===== src/rtl/faccel_sched_pkg.sv =====
// faccel_pkg: shared types and bus constants for the factorial accelerator scheduler
package faccel_pkg;
   typedef enum logic [2:0] {S_IDLE, S_WR_N, S_WR_GO, S_POLL, S_RD, S_RESP} sched_state_t;
   localparam logic [1:0] A_N  = 2'b00;
   localparam logic [1:0] A_GO = 2'b01;
   localparam logic [1:0] A_ST = 2'b10;
   localparam logic [1:0] A_NF = 2'b11;
   localparam logic [3:0] GO_CMD = 4'b0001;
endpackage


===== src/rtl/faccel_sched_if.sv =====
// faccel_sched_if: client request/ack bundle plus the accelerator we/a/d/out bus
interface faccel_sched_if;
   logic [1:0]  req;
   logic [3:0]  n0;
   logic [3:0]  n1;
   logic [1:0]  ack;
   logic [31:0] result;
   logic        err;
   logic        busy;
   logic        acc_we;
   logic [1:0]  acc_a;
   logic [3:0]  acc_d;
   logic [31:0] acc_out;
   modport master (input req, n0, n1, acc_out, output ack, result, err, busy, acc_we, acc_a, acc_d);
   modport slave (output req, n0, n1, acc_out, input ack, result, err, busy, acc_we, acc_a, acc_d);
endinterface


===== src/rtl/faccel_sched_arb.sv =====
// rr_arb2: combinational two-way round-robin pick; a tie goes to whoever was not served last
module rr_arb2 (
   input  logic [1:0] req,
   input  logic       last,
   output logic       gnt_valid,
   output logic       gnt_idx
);
   assign gnt_valid = |req;
   assign gnt_idx   = (req == 2'b11) ? ~last : req[1];
endmodule


===== src/rtl/faccel_sched.sv =====
// faccel_sched: round-robin client scheduler for the factorial accelerator; FACCEL_SCHED_TIMEOUT_EN adds a POLL timeout
module faccel_sched
   import faccel_pkg::*;
#(
   parameter int TIMEOUT = 255
) (
   input logic           Clk,
   input logic           Rst_n,
   faccel_sched_if.master bus
);
   localparam int TW = $clog2(TIMEOUT + 1);
   sched_state_t r_state, w_next;
   logic        r_g, r_last;
   logic [3:0]  r_n;
   logic [31:0] r_result;
   logic        w_gv, w_gi, w_timeout;
   rr_arb2 u_arb (.req(bus.req), .last(r_last), .gnt_valid(w_gv), .gnt_idx(w_gi));
`ifdef FACCEL_SCHED_TIMEOUT_EN
   logic [TW-1:0] r_cnt;
   logic          r_err;
   always_ff @(posedge Clk or negedge Rst_n) begin
      if (!Rst_n) begin
         r_cnt <= '0;
         r_err <= 1'b0;
      end else begin
         r_cnt <= (r_state == S_WR_GO) ? '0 : (r_state == S_POLL) ? r_cnt + 1'b1 : r_cnt;
         r_err <= (r_state == S_IDLE && w_gv) ? 1'b0 : (w_timeout ? 1'b1 : r_err);
      end
   end
   assign w_timeout = (r_state == S_POLL) && !bus.acc_out[0] && (r_cnt == TW'(TIMEOUT - 1));
   assign bus.err   = r_err;
`else
   logic [TW-1:0] w_unused_to;
   assign w_unused_to = TW'(TIMEOUT);
   assign w_timeout   = 1'b0;
   assign bus.err     = 1'b0;
`endif
   always_ff @(posedge Clk or negedge Rst_n) begin
      if (!Rst_n) r_state <= S_IDLE;
      else        r_state <= w_next;
   end
   always_comb begin
      w_next = r_state;
      case (r_state)
         S_IDLE:  w_next = w_gv ? S_WR_N : S_IDLE;
         S_WR_N:  w_next = S_WR_GO;
         S_WR_GO: w_next = S_POLL;
         S_POLL:  w_next = bus.acc_out[0] ? S_RD : (w_timeout ? S_RESP : S_POLL);
         S_RD:    w_next = S_RESP;
         S_RESP:  w_next = S_IDLE;
         default: w_next = S_IDLE;
      endcase
   end
   always_ff @(posedge Clk or negedge Rst_n) begin
      if (!Rst_n) begin
         r_g      <= 1'b0;
         r_last   <= 1'b1;
         r_n      <= '0;
         r_result <= '0;
      end else begin
         if (r_state == S_IDLE && w_gv) begin
            r_g <= w_gi;
            r_n <= w_gi ? bus.n1 : bus.n0;
         end
         if (r_state == S_RD) r_result <= bus.acc_out;
         if (w_timeout)       r_result <= '0;
         if (r_state == S_RESP) r_last <= r_g;
      end
   end
   // An odd N write also kicks the accelerator; the WR_GO that always follows restarts it with the right N.
   assign bus.acc_we = (r_state == S_WR_N) || (r_state == S_WR_GO);
   assign bus.acc_a  = (r_state == S_WR_GO) ? A_GO : (r_state == S_POLL) ? A_ST : (r_state == S_RD) ? A_NF : A_N;
   assign bus.acc_d  = (r_state == S_WR_N) ? r_n : (r_state == S_WR_GO) ? GO_CMD : 4'b0000;
   assign bus.ack    = (r_state == S_RESP) ? {r_g, ~r_g} : 2'b00;
   assign bus.result = r_result;
   assign bus.busy   = (r_state != S_IDLE);
endmodule


===== src/flat_wrapper.sv =====
// flat-port wrapper written by rule: the top's interface ports become plain ports
module faccel_sched_flat import faccel_pkg::*;
#(
   parameter int TIMEOUT = 255
)
  (Clk, Rst_n, bus_req, bus_n0, bus_n1, bus_acc_out, bus_ack, bus_result, bus_err, bus_busy, bus_acc_we, bus_acc_a, bus_acc_d);
  faccel_sched_if bus_i ();
  input logic Clk;
  input logic Rst_n;
  input wire logic [$bits(bus_i.req)-1:0] bus_req;
  input wire logic [$bits(bus_i.n0)-1:0] bus_n0;
  input wire logic [$bits(bus_i.n1)-1:0] bus_n1;
  input wire logic [$bits(bus_i.acc_out)-1:0] bus_acc_out;
  output wire logic [$bits(bus_i.ack)-1:0] bus_ack;
  output wire logic [$bits(bus_i.result)-1:0] bus_result;
  output wire logic [$bits(bus_i.err)-1:0] bus_err;
  output wire logic [$bits(bus_i.busy)-1:0] bus_busy;
  output wire logic [$bits(bus_i.acc_we)-1:0] bus_acc_we;
  output wire logic [$bits(bus_i.acc_a)-1:0] bus_acc_a;
  output wire logic [$bits(bus_i.acc_d)-1:0] bus_acc_d;
  assign bus_i.req = bus_req;
  assign bus_i.n0 = bus_n0;
  assign bus_i.n1 = bus_n1;
  assign bus_i.acc_out = bus_acc_out;
  assign bus_ack = bus_i.ack;
  assign bus_result = bus_i.result;
  assign bus_err = bus_i.err;
  assign bus_busy = bus_i.busy;
  assign bus_acc_we = bus_i.acc_we;
  assign bus_acc_a = bus_i.acc_a;
  assign bus_acc_d = bus_i.acc_d;
  faccel_sched #(.TIMEOUT(TIMEOUT)) u_core (.Clk(Clk), .Rst_n(Rst_n), .bus(bus_i));
endmodule

===== config.mk =====
export PLATFORM = asap7
export DESIGN_NAME = faccel_sched_flat
export DESIGN_NICKNAME = d
export VERILOG_FILES = /design/src/rtl/faccel_sched_pkg.sv /design/src/rtl/faccel_sched_if.sv /design/src/rtl/faccel_sched_arb.sv /design/src/rtl/faccel_sched.sv /design/src/flat_wrapper.sv
export SDC_FILE = /design/constraint.sdc
export NUM_CORES = 1
export LEC_CHECK = 0
export BUFFER_PORTS_ARGS = -buffer_cell BUFx4_ASAP7_75t_R
export CORE_MARGIN = 2
export CORE_UTILIZATION = 50
export CORNER = WC
export CTS_CLUSTER_DIAMETER = 10
export DETAILED_ROUTE_END_ITERATION = 10
export PLACE_DENSITY = 0.81
export SETUP_SLACK_MARGIN = 50.0
export SLEW_MARGIN = 20
export SYNTH_ARGS = -nofsm -noshare
export SYNTH_HDL_FRONTEND = slang
export SYNTH_SLANG_ARGS = --single-unit

===== constraint.sdc =====
# times in ps, capacitances in fF
create_clock -name Clk -period 700 [get_ports Clk]
set_input_delay 140 -clock Clk [delete_from_list [all_inputs] [get_ports Clk]]
set_output_delay 140 -clock Clk [all_outputs]
set_load 3 [all_outputs]

==> run metrics, run 1 <==
width of the die=11.58 um; M4 usage=0.03335; Comb power frac=0.543; cell-internal power=0.1992 mW; worst vdd ir=0.001889 V; crit path from=u_core.r_state[1]$_DFF_PN0_; # IOs=87; die area=134.0 um2; Crit Path Category=flop to output port; M4 routed WL=77 um; fraction of registers with async set/reset=1.000; first-pass GRT wire length=992 um; Avg Synthesized Cell Area=0.1413 um2; htree depth=2; YS warnings=1; M3 Use GR=0.1055; Max-slew headroom=0.4383; Clock Skews=8.258 ps; post-route ant nets=0; critical path data required time=560 ps; grt total ovfl=0; nets@finish=368; ANT cells=0; DR WL/cell=1.649 um; Flop pwr share=0.369; outcome=finished, final reports clean; CTS sink cnt=41; via total after detailed routing=2086; RSZ-0062 raised after global routing=no; Core ar.=54.72 um2; Clk Tree Root Cell=BUFx2; fin util=0.7351; Power Density=7902 mW/mm2; register area share after synthesis=0.5417; fmax=1.834 GHz; Critical Path AT=405 ps; Slew @ Worst Pin=179.8 ps; CTS tree=done; top cell type's share of synthesized area=0.5417; Startpoint Class=flop; minimum clock period=545.2 ps; share of layout cells above drive strength 1=0.3569; cts bufs inserted=5; WL M3=274 um; final hold vios=0; post-synthesis instance total=203; Max Root-Sink Buffers=2; post-CTS setup repair buffer count=0; max cap viols=0; starting density of the core=0.5244; hpwl dp=505.5 um; pin count of the biggest net entering global routing=66; final worst-path cycle share=0.7789; most used cell, CP=AND2x2; GR peak layer=M2; port bufs=85; count of cell types in the netlist=23; Setup violations, final=0; # hold bufs at CTS=0; Leak=417.0 nW; Resize count post-CTS=0; GP Congestion=0.5228; area grow syn2layout=40.20%; Pre-antenna DRT Iters=4; Clock Power Share=0.088; die height=11.58 um; ys flop type=DFFASRHQNx1; most common cell in the synthesized netlist=DFFASRHQNx1; M2 Use GR=0.1137; Psw=0.1183 mW; vias per cell=5.504; Post-Route WL=625 um; total track usage=0.05780; Switching Fraction=0.3720; number of synthesized register bits=41; crit-path max cell delay=131 ps; M2 wire length=219 um; critical path endpoint category=output port; Slew Limit Fails=0; area leader, netlist=DFFASRHQNx1; crit-path max FO=6; TNS Setup=0 ps; vias in the first global route=1978; Slowest-stage cell, CP=DFFASRHQNx1; Worst Hold Class=input port to async pin; fillers=283; worst skew pair latency=80 ps; FP Rows=27; Iteration-0 DRC Markers=56; Reg clk slew, reported paths=56 ps; drt drc=0; CP cell instances=INVx1, AND2x2, AO21x1, AND2x2, BUFx4; synth top area cells=DFFASRHQNx1 (54%), NOR2x1 (11%), AO21x1 (11%); RR Startpoint=u_core.r_state[1]$_DFF_PN0_; synthesized cell area=28.69 um2; most instantiated cells after synthesis=DFFASRHQNx1 (41), INVx1 (39), NOR2x1 (37), AO21x1 (36), OA21x2 (7)
## placed cells by master (no fill, tap or decap), drive strengths merged
cell and instances:
OAI21 2, AND3 3, OR2 1, AOI21 1, TIEHI 41, TIELO 1, NOR2 38, AND2 4
BUF 93, NAND2 7, OA211 5, XOR2 1, OA21 7, AO21 37, INV 40, DFFASRHQN 41
OR3 3
## stage by stage
stage	hold WS (ps)	instance area (um2)	setup WS, ps	cells	power (mW)
6_report	77.80	40.23	154.8	379	0.3179
2_1_floorplan	97.16	30.44	298.4	243	0.2334
3_3_place_gp	104.4	39.54	260.4	371	0.2916
4_1_cts	80.02	40.23	156.9	379	0.3209
3_5_place_dp	105.7	39.54	256.3	371	0.2935
5_1_grt	76.36	40.23	135.7	379	0.3315
## worst max-delay path, delay by kind of cell (launching register included)
kind | cells | cell delay [ps]
AOI/OAI and AO/OA | 1 | 33
and+or+nand+nor | 2 | 72
DFF | 1 | 131
buffers and inverters | 2 | 87
## area by class of cell
| type | count | area (um2) | share of cell area |
|---|---|---|---|
| flip-flops and latches | 41 | 15.54 | 0.3864 |
| multi-input cells | 109 | 10.09 | 0.2508 |
| repair buffers | 86 | 8.792 | 0.2186 |
| tie cells | 42 | 1.837 | 0.04567 |
| inverters | 39 | 1.706 | 0.04241 |
| well taps | 54 | 1.575 | 0.03914 |
| clock buffers | 7 | 0.6124 | 0.01522 |
| clock inverters | 1 | 0.07290 | 0.001812 |
## worst paths after layout
path / endpoint / slack [ps] / depth (start not counted)
max: bus_acc_d[0] / 155 / 5
min: u_core.r_n[1]$_DFFE_PN0P_ / 78 / 1
min in group Clk: u_core.bus.result[8]$_DFFE_PN0P_ / 92 / 2
max in group asynchronous: u_core.r_last$_DFFE_PN1P_ / 546 / 1
max reg2reg: u_core.bus.result[28]$_DFFE_PN0P_ / 301 / 5
min reg2reg: u_core.r_n[0]$_DFFE_PN0P_ / 104 / 2
## cells by family after synthesis
logic type	count (synthesis)	share of synthesized area
and+or+nand+nor	56	0.1753
AOI/OAI and AO/OA	52	0.1707
buffers and inverters	51	0.1037
DFF	41	0.5417
other	2	0.003049
xor gates and xnor gates	1	0.005589
## power groups by stage
stage / clock network (mW) / logic, mW / registers, mW
after floorplan: 0 / 0.118 / 0.116
after global placement: 0 / 0.173 / 0.118
after detailed placement: 0 / 0.175 / 0.119
after CTS: 0.0285 / 0.175 / 0.118
after global routing: 0.0301 / 0.182 / 0.119
final: 0.0279 / 0.173 / 0.117
## metal layers
| layer | part of all wire | vias up |
|---|---|---|
| M7 | 0 | - |
| M6 | 0 | 0 |
| M5 | 0.088 | 0 |
| M4 | 0.12 | 52 |
| M3 | 0.44 | 142 |
| M2 | 0.35 | 1074 |
| M1 | - | 818 |
## sequential cells by signal, indices dropped and copies added (netlist names)
signal	flops
u_core.r_n	4
u_core.r_g	1
u_core.r_state	3
u_core.r_last	1
u_core.bus.result	32
(Power assumes the default switching activity.)
==> run 2, diff against run 1 <==
ABC_AREA = 1   (was default)
PLACE_DENSITY = 0.8   (was 0.81)
clock period = 550 ps   (was 700 ps; I/O delays follow)
==> run 2 against run 1 <==
Sequential power grew 26%. Largest cell class unchanged. Critical endpoint is now bus_acc_a[0]. Cell count is 5.3% higher. Setup slack worse by 84 ps. Sequential cell count unchanged. Hold slack got worse by 35 ps. Via count rose by 1.5%. First-iteration DRC count fell by 14%. Non-clock buffer count rose by 5. Global-route usage fell by 0.36 points. Routed wire length fell by 1.8%.
==> run metrics, run 2 <==
die area=140.9 um2 (+5.2%); max cap viols=0 (unchanged); area leader, netlist=DFFASRHQNx1; complex-gate fraction of the synthesized area=0.1661 (-0.004614); first-pass GRT wire length=980 um (-1.2%); FP Rows=28 (+3.7%); vias in the first global route=1986 (+0.40%); GP Congestion=0.5357 (+2.5%); crit path from=u_core.r_state[0]$_DFF_PN0_; ANT cells=0 (unchanged); Setup violations, final=0 (unchanged); top cell type's share of synthesized area=0.5016 (-0.04002); count of cell types in the netlist=20 (-13%); Leak=425.3 nW (+2.0%); most instantiated cells after synthesis=INVx1 (49), NAND2x1 (42), DFFASRHQNx1 (41), OAI21x1 (41), NOR2x1 (9); FF-to-FF End=u_core.bus.result[0]$_DFFE_PN0P_; number of synthesized register bits=41 (unchanged); post-synthesis instance total=212 (+4.4%); starting density of the core=0.5270 (+0.002668); share of layout cells above drive strength 1=0.3265 (-0.03039); # IOs=87 (unchanged); Critical Path AT=369 ps (-36 ps); Avg Synthesized Cell Area=0.1461 um2 (+3.4%); fillers=332 (+17%); post-synthesis adder-cell area fraction=0 (unchanged); port bufs=85 (unchanged); most common cell after layout, fill and taps aside=BUFx4; placed cells=387 (+4.3%); RR Startpoint=u_core.r_state[1]$_DFF_PN0_; fmax=2.088 GHz; post-route ant nets=0 (unchanged); fraction of registers with async set/reset=1.000 (unchanged); final hold vios=0 (unchanged); grt total ovfl=0 (unchanged); Pre-antenna DRT Iters=3 (-1); critical path data required time=440 ps (-120 ps); Clk Tree Root Cell=BUFx2; post-synthesis xor/xnor area fraction=0 (-0.005589); Power Density=9411 mW/mm2 (+19%); CP cell instances=BUFx3, AND3x1, NOR2x1, INVx1, BUFx4; synthesized-area fraction occupied by and/or/nand/nor cells=0.2071 (+0.03175); total track usage=0.05417 (-0.003635); register area share after synthesis=0.5016 (-0.04002); DR WL/cell=1.539 um (-6.7%); # hold bufs at CTS=0 (unchanged); crit-path max FO=3 (-3); crit-path max cell delay=103 ps (-28 ps); Slowest-stage cell, CP=DFFASRHQNx1; Max Root-Sink Buffers=2 (unchanged); Worst Hold Class=input port to async pin; width of the die=11.87 um (+2.6%); Slew Limit Fails=0 (unchanged); Max-slew headroom=0.4478 (+0.009475); drt drc=0 (unchanged); ys flop type=DFFASRHQNx1; htree depth=2 (unchanged); cts bufs inserted=5 (unchanged); CTS tree=done; via total after detailed routing=2117 (+1.5%); Total Power=0.4017 mW (+26%); most common cell in the synthesized netlist=INVx1; fin util=0.7262 (-0.008955); worst skew pair latency=79 ps (-2 ps); FF-to-FF path depth=5 (unchanged); synthesized cell area=30.98 um2 (+8.0%); most frequent cells in the layout=BUFx4 (85), INVx1 (48), NAND2x1 (42); Core ar.=58.79 um2 (+7.4%); nets@finish=386 (+4.9%); Reg clk slew, reported paths=57 ps (about the same); Iteration-0 DRC Markers=48 (-14%); pin count of the biggest net entering global routing=42 (-36%); final worst-path cycle share=0.8706; Clock Skews=7.732 ps (-0.5253 ps); TNS Setup=0 ps (unchanged); vias per cell=5.306 (-3.6%); non-filler instance count after layout=399 (+5.3%); Slew @ Worst Pin=176.7 ps (-3.032 ps); CTS sink cnt=41 (unchanged); Post-Route WL=614 um (-1.8%); max reg flops=32 (unchanged); largest family of logic cells by synthesized area=simple AND/OR/NAND/NOR gates; worst vdd ir=0.002262 V (+20%); YS warnings=1 (unchanged); die height=11.87 um (+2.6%); worst setup path endpoint=bus_acc_a[0]; r2r setup slk=163 ps (-138 ps); synth top area cells=DFFASRHQNx1 (50%), OAI21x1 (15%), NAND2x1 (12%); minimum clock period=478.9 ps; area grow syn2layout=37.79%; RSZ-0062 raised after global routing=no; outcome=finished, final reports clean; hpwl dp=506.9 um (+0.28%); critical path endpoint category=output port; Crit Path Category=flop to output port; Startpoint Class=flop
-- run 2: cell count changes in the layout (fill, tap and decap cells not counted), moves of 4 or more --
cell / previous run / this run
AO21x1: 36 / 3
BUFx3: 0 / 4
INVx1: 39 / 48
NAND2x1: 6 / 42
NOR2x1: 37 / 9
OA211x2: 5 / 0
OA21x2: 7 / 1
OAI21x1: 2 / 41
-- run 2: where the power goes --
group,switching (mW),internal [mW],total (mW)
Combinational,0.115,0.104,0.219
Sequential,0.0247,0.123,0.147
Clock,0.0216,0.0141,0.0356
Total,0.161,0.240,0.402
-- run 2: worst min path at each step --
stage | from | end | slack, ps | depth (start not counted)
finish | Rst_n | u_core.bus.result[14]$_DFFE_PN0P_ | 43 | 1
global route | Rst_n | u_core.bus.result[21]$_DFFE_PN0P_ | 45 | 1
CTS | Rst_n | u_core.bus.result[23]$_DFFE_PN0P_ | 49 | 1
detailed placement | u_core.bus.result[3]$_DFFE_PN0P_ | u_core.bus.result[3]$_DFFE_PN0P_ | 82 | 1
global placement | u_core.bus.result[3]$_DFFE_PN0P_ | u_core.bus.result[3]$_DFFE_PN0P_ | 81 | 1
floorplan | Rst_n | u_core.r_last$_DFFE_PN1P_ | 67 | 0
-- run 2: final cells by class --
type,instances,area [um2],share of cell area
Clock buffer,7,0.6124,0.01434
Tie cell,42,1.837,0.04303
Tap cell,56,1.633,0.03825
Sequential cell,41,15.54,0.3641
Clock inverter,1,0.07290,0.001708
Multi-Input combinational cell,111,11.58,0.2712
Inverter,50,2.245,0.05260
Timing Repair Buffer,91,9.171,0.2148
-- run 2: metrics by stage --
stage	instance area (um2)	setup WS, ps	hold slack (ps)
2_1_floorplan	32.73	148.9	67.16
3_3_place_gp	41.66	112.3	81.11
3_5_place_dp	41.66	109.0	82.09
4_1_cts	42.65	50.27	48.96
5_1_grt	42.69	51.72	45.18
6_report	42.69	71.15	42.57
-- run 2: cell families (layout without fill, tap and decap cells) --
logic type / Yosys count / in the layout
flip-flops: 41 / 41
buffers and inverters: 58 / 149
AO/OA/AOI/OAI: 45 / 45
other: 2 / 42
AND/OR/NAND/NOR: 66 / 66
-- run 2: critical path, delay by kind of cell (launching register included) --
kind | cells | cell delay (ps)
flops | 1 | 103
buf+inv | 3 | 99
simple gates | 2 | 88
-- run 2: routing by layer --
metal  up-vias  routed length [um]  global-route usage  part of all wire
M5           0                  56             0.02939             0.091
M7           -                   0                   0                 0
M3         135                 261             0.09699              0.43
M2        1086                 210              0.1057              0.34
M4          51                  86             0.03726              0.14
M1         845                   -                   -                 -
M6           0                   0                   0                 0
-- run 2: timing repair --
| action | in CTS | in global routing |
|---|---|---|
| pin swaps | 0 | 0 |
| setup buffers | 4 | 0 |
| gates resized for setup | 0 | 3 |
| endpoints found under the setup margin | 8 | 5 |
==> run 3, diff against run 2 <==
CORE_ASPECT_RATIO = 1.75   (was default)
CORE_UTILIZATION = 40   (was 50)
PLACE_DENSITY = 0.67   (was 0.8)
==> run 3 against run 2 <==
Power up 1.4%. Sequential power about the same. Setup slack lost 5.3 ps. Sequential cell count unchanged. Fmax down 1.1%. Routed wire length rose by 4.7%. Combinational power barely moved. Die area grew 18%. Critical path depth unchanged. Critical endpoint is now bus_acc_we. Largest power group unchanged. Highest routed layer unchanged.
==> run metrics, run 3 (same netlist as run 2, synthesis figures left out) <==
post-route ant nets=0 (unchanged); die area=166.6 um2 (+18%); fmax=2.065 GHz (-1.1%); FF-to-FF path depth=5 (unchanged); Post-Route WL=643 um (+4.7%); M4 routed WL=63 um (-27%); via total after detailed routing=2119 (+0.094%); FF-to-FF End=u_core.bus.result[22]$_DFFE_PN0P_; pre-CTS setup slack=111.2 ps (+2.162 ps); CTS sink cnt=41 (unchanged); CTS tree=done; ANT cells=0 (unchanged); M2 wire length=192 um (-8.6%); worst skew pair latency=83 ps (+4 ps); first-pass GRT wire length=1.052 mm (+7.3%); Slew @ Worst Pin=214.3 ps (+37.57 ps); fin util=0.5843 (-0.1419); Clk Tree Root Cell=BUFx4; Leak=428.8 nW (+0.82%); worst vdd ir=0.002717 V (+20%); most used cell, CP=INVx1; critical path data required time=440 ps (about the same); DR WL/cell=1.506 um (-2.1%); Startpoint Class=flop; Clock Skews=6.509 ps (-1.223 ps); GP Congestion=0.5161 (-3.7%); max cap viols=0 (unchanged); outcome=finished, final reports clean; Crit Path Category=flop to output port; Slowest-stage cell, CP=DFFASRHQNx1; # IOs=87 (unchanged); Core ar.=74.71 um2 (+27%); PnR worst setup slack=65.81 ps (-5.342 ps); Total Power=0.4075 mW (+1.4%); port bufs=85 (unchanged); grt total ovfl=0 (unchanged); area grow syn2layout=40.89%; hpwl dp=538.7 um (+6.3%); nets@finish=386 (unchanged); starting density of the core=0.4147 (-0.1123); minimum clock period=484.2 ps (+5.342 ps); max reg flops=32 (unchanged); Slew Limit Fails=0 (unchanged); Max Root-Sink Buffers=2 (unchanged); Worst Hold Class=input port to async pin; RSZ-0062 raised after global routing=yes; vias in the first global route=2107 (+6.1%); crit-path max FO=5 (+2); share of layout cells above drive strength 1=0.3265 (unchanged); most frequent cells in the layout=BUFx4 (90), INVx1 (49), NAND2x1 (42); final worst-path cycle share=0.8804 (+0.009713); die height=15.64 um (+32%); Pre-antenna DRT Iters=4 (+1); htree depth=2 (unchanged); total track usage=0.04996 (-0.004206); placed cells=415 (+7.2%); crit-path max cell delay=98 ps (-6 ps); CP cell instances=INVx1, AND3x2, NOR2x1, INVx1, BUFx4; r2r setup slk=141 ps (-21 ps); non-filler instance count after layout=427 (+7.0%); final hold vios=0 (unchanged); # hold bufs at CTS=0 (unchanged); pin count of the biggest net entering global routing=42 (unchanged); FP Rows=42 (+50%); drt drc=0 (unchanged); critical path endpoint category=output port; Power Density=9336 mW/mm2 (-0.79%); width of the die=10.65 um (-10%); cts bufs inserted=5 (unchanged); Critical Path AT=374 ps (+5 ps); Reg clk slew, reported paths=38 ps (-19 ps); Setup violations, final=0 (unchanged); vias per cell=4.963 (-6.5%); RR Startpoint=u_core.r_state[2]$_DFF_PN0_; Iteration-0 DRC Markers=66 (+38%); Max-slew headroom=0.3304 (-0.1174); WL M3=314 um (+20%); TNS Setup=0 ps (unchanged); most common cell after layout, fill and taps aside=BUFx4
-- run 3: cell types whose count changed in the layout (fill, tap and decap cells not counted), sizes merged --
cell	previous run	this run
BUF	98	97
INV	51	52
-- run 3: worst max-delay path by stage --
stage	from	to	slack, ps	cells after the start
global placement	u_core.r_state[0]$_DFF_PN0_	bus_acc_we	118	5
global route	u_core.r_state[0]$_DFF_PN0_	bus_acc_we	48	5
floorplan	u_core.r_state[2]$_DFF_PN0_	bus_acc_a[0]	149	5
detailed placement	u_core.r_state[0]$_DFF_PN0_	bus_acc_we	111	5
finish	u_core.r_state[0]$_DFF_PN0_	bus_acc_we	66	5
CTS	u_core.r_state[0]$_DFF_PN0_	bus_acc_we	55	5
-- run 3: metal layers --
metal | up-vias | share of wire | global-route usage
M7 | - | 0 | 0
M3 | 114 | 0.49 | 0.1002
M1 | 845 | - | -
M4 | 57 | 0.098 | 0.03136
M5 | 0 | 0.11 | 0.03534
M2 | 1103 | 0.30 | 0.07959
M6 | 0 | 0 | 0
-- run 3: where the power goes --
| group | internal, mW | switching (mW) | total [mW] |
|---|---|---|---|
| Combinational | 0.104 | 0.114 | 0.218 |
| Sequential | 0.123 | 0.0245 | 0.147 |
| Clock | 0.0190 | 0.0231 | 0.0420 |
| Total | 0.246 | 0.161 | 0.408 |
-- run 3: through the flow --
| stage | instance area [um2] | hold WS [ps] |
|---|---|---|
| global placement | 42.46 | 81.20 |
| floorplan | 32.73 | 67.16 |
| finish | 43.65 | 51.54 |
| detailed placement | 42.46 | 82.16 |
| CTS | 43.62 | 50.83 |
| global route | 43.65 | 47.97 |
-- run 3: worst max-delay path: cells and delay by family (launching register included) --
family,cells,cell delay [ps]
buffers and inverters,3,99
flip-flops,1,98
AND/OR/NAND/NOR,2,93
-- run 3: final cells by class --
type / instances / area [um2]
tap: 84 / 2.449
fill: 416 / 31.06
clock inverter: 2 / 0.1604
inverter: 50 / 2.231
timing repair buffer: 91 / 9.156
multi-input combinational: 111 / 11.59
sequential: 41 / 15.54
tie: 42 / 1.837
clock buffer: 6 / 0.6853
-- run 3: what timing repair did --
item	CTS	global route
gates resized for setup	0	2
endpoints found under the setup margin	8	2
setup buffers	4	0
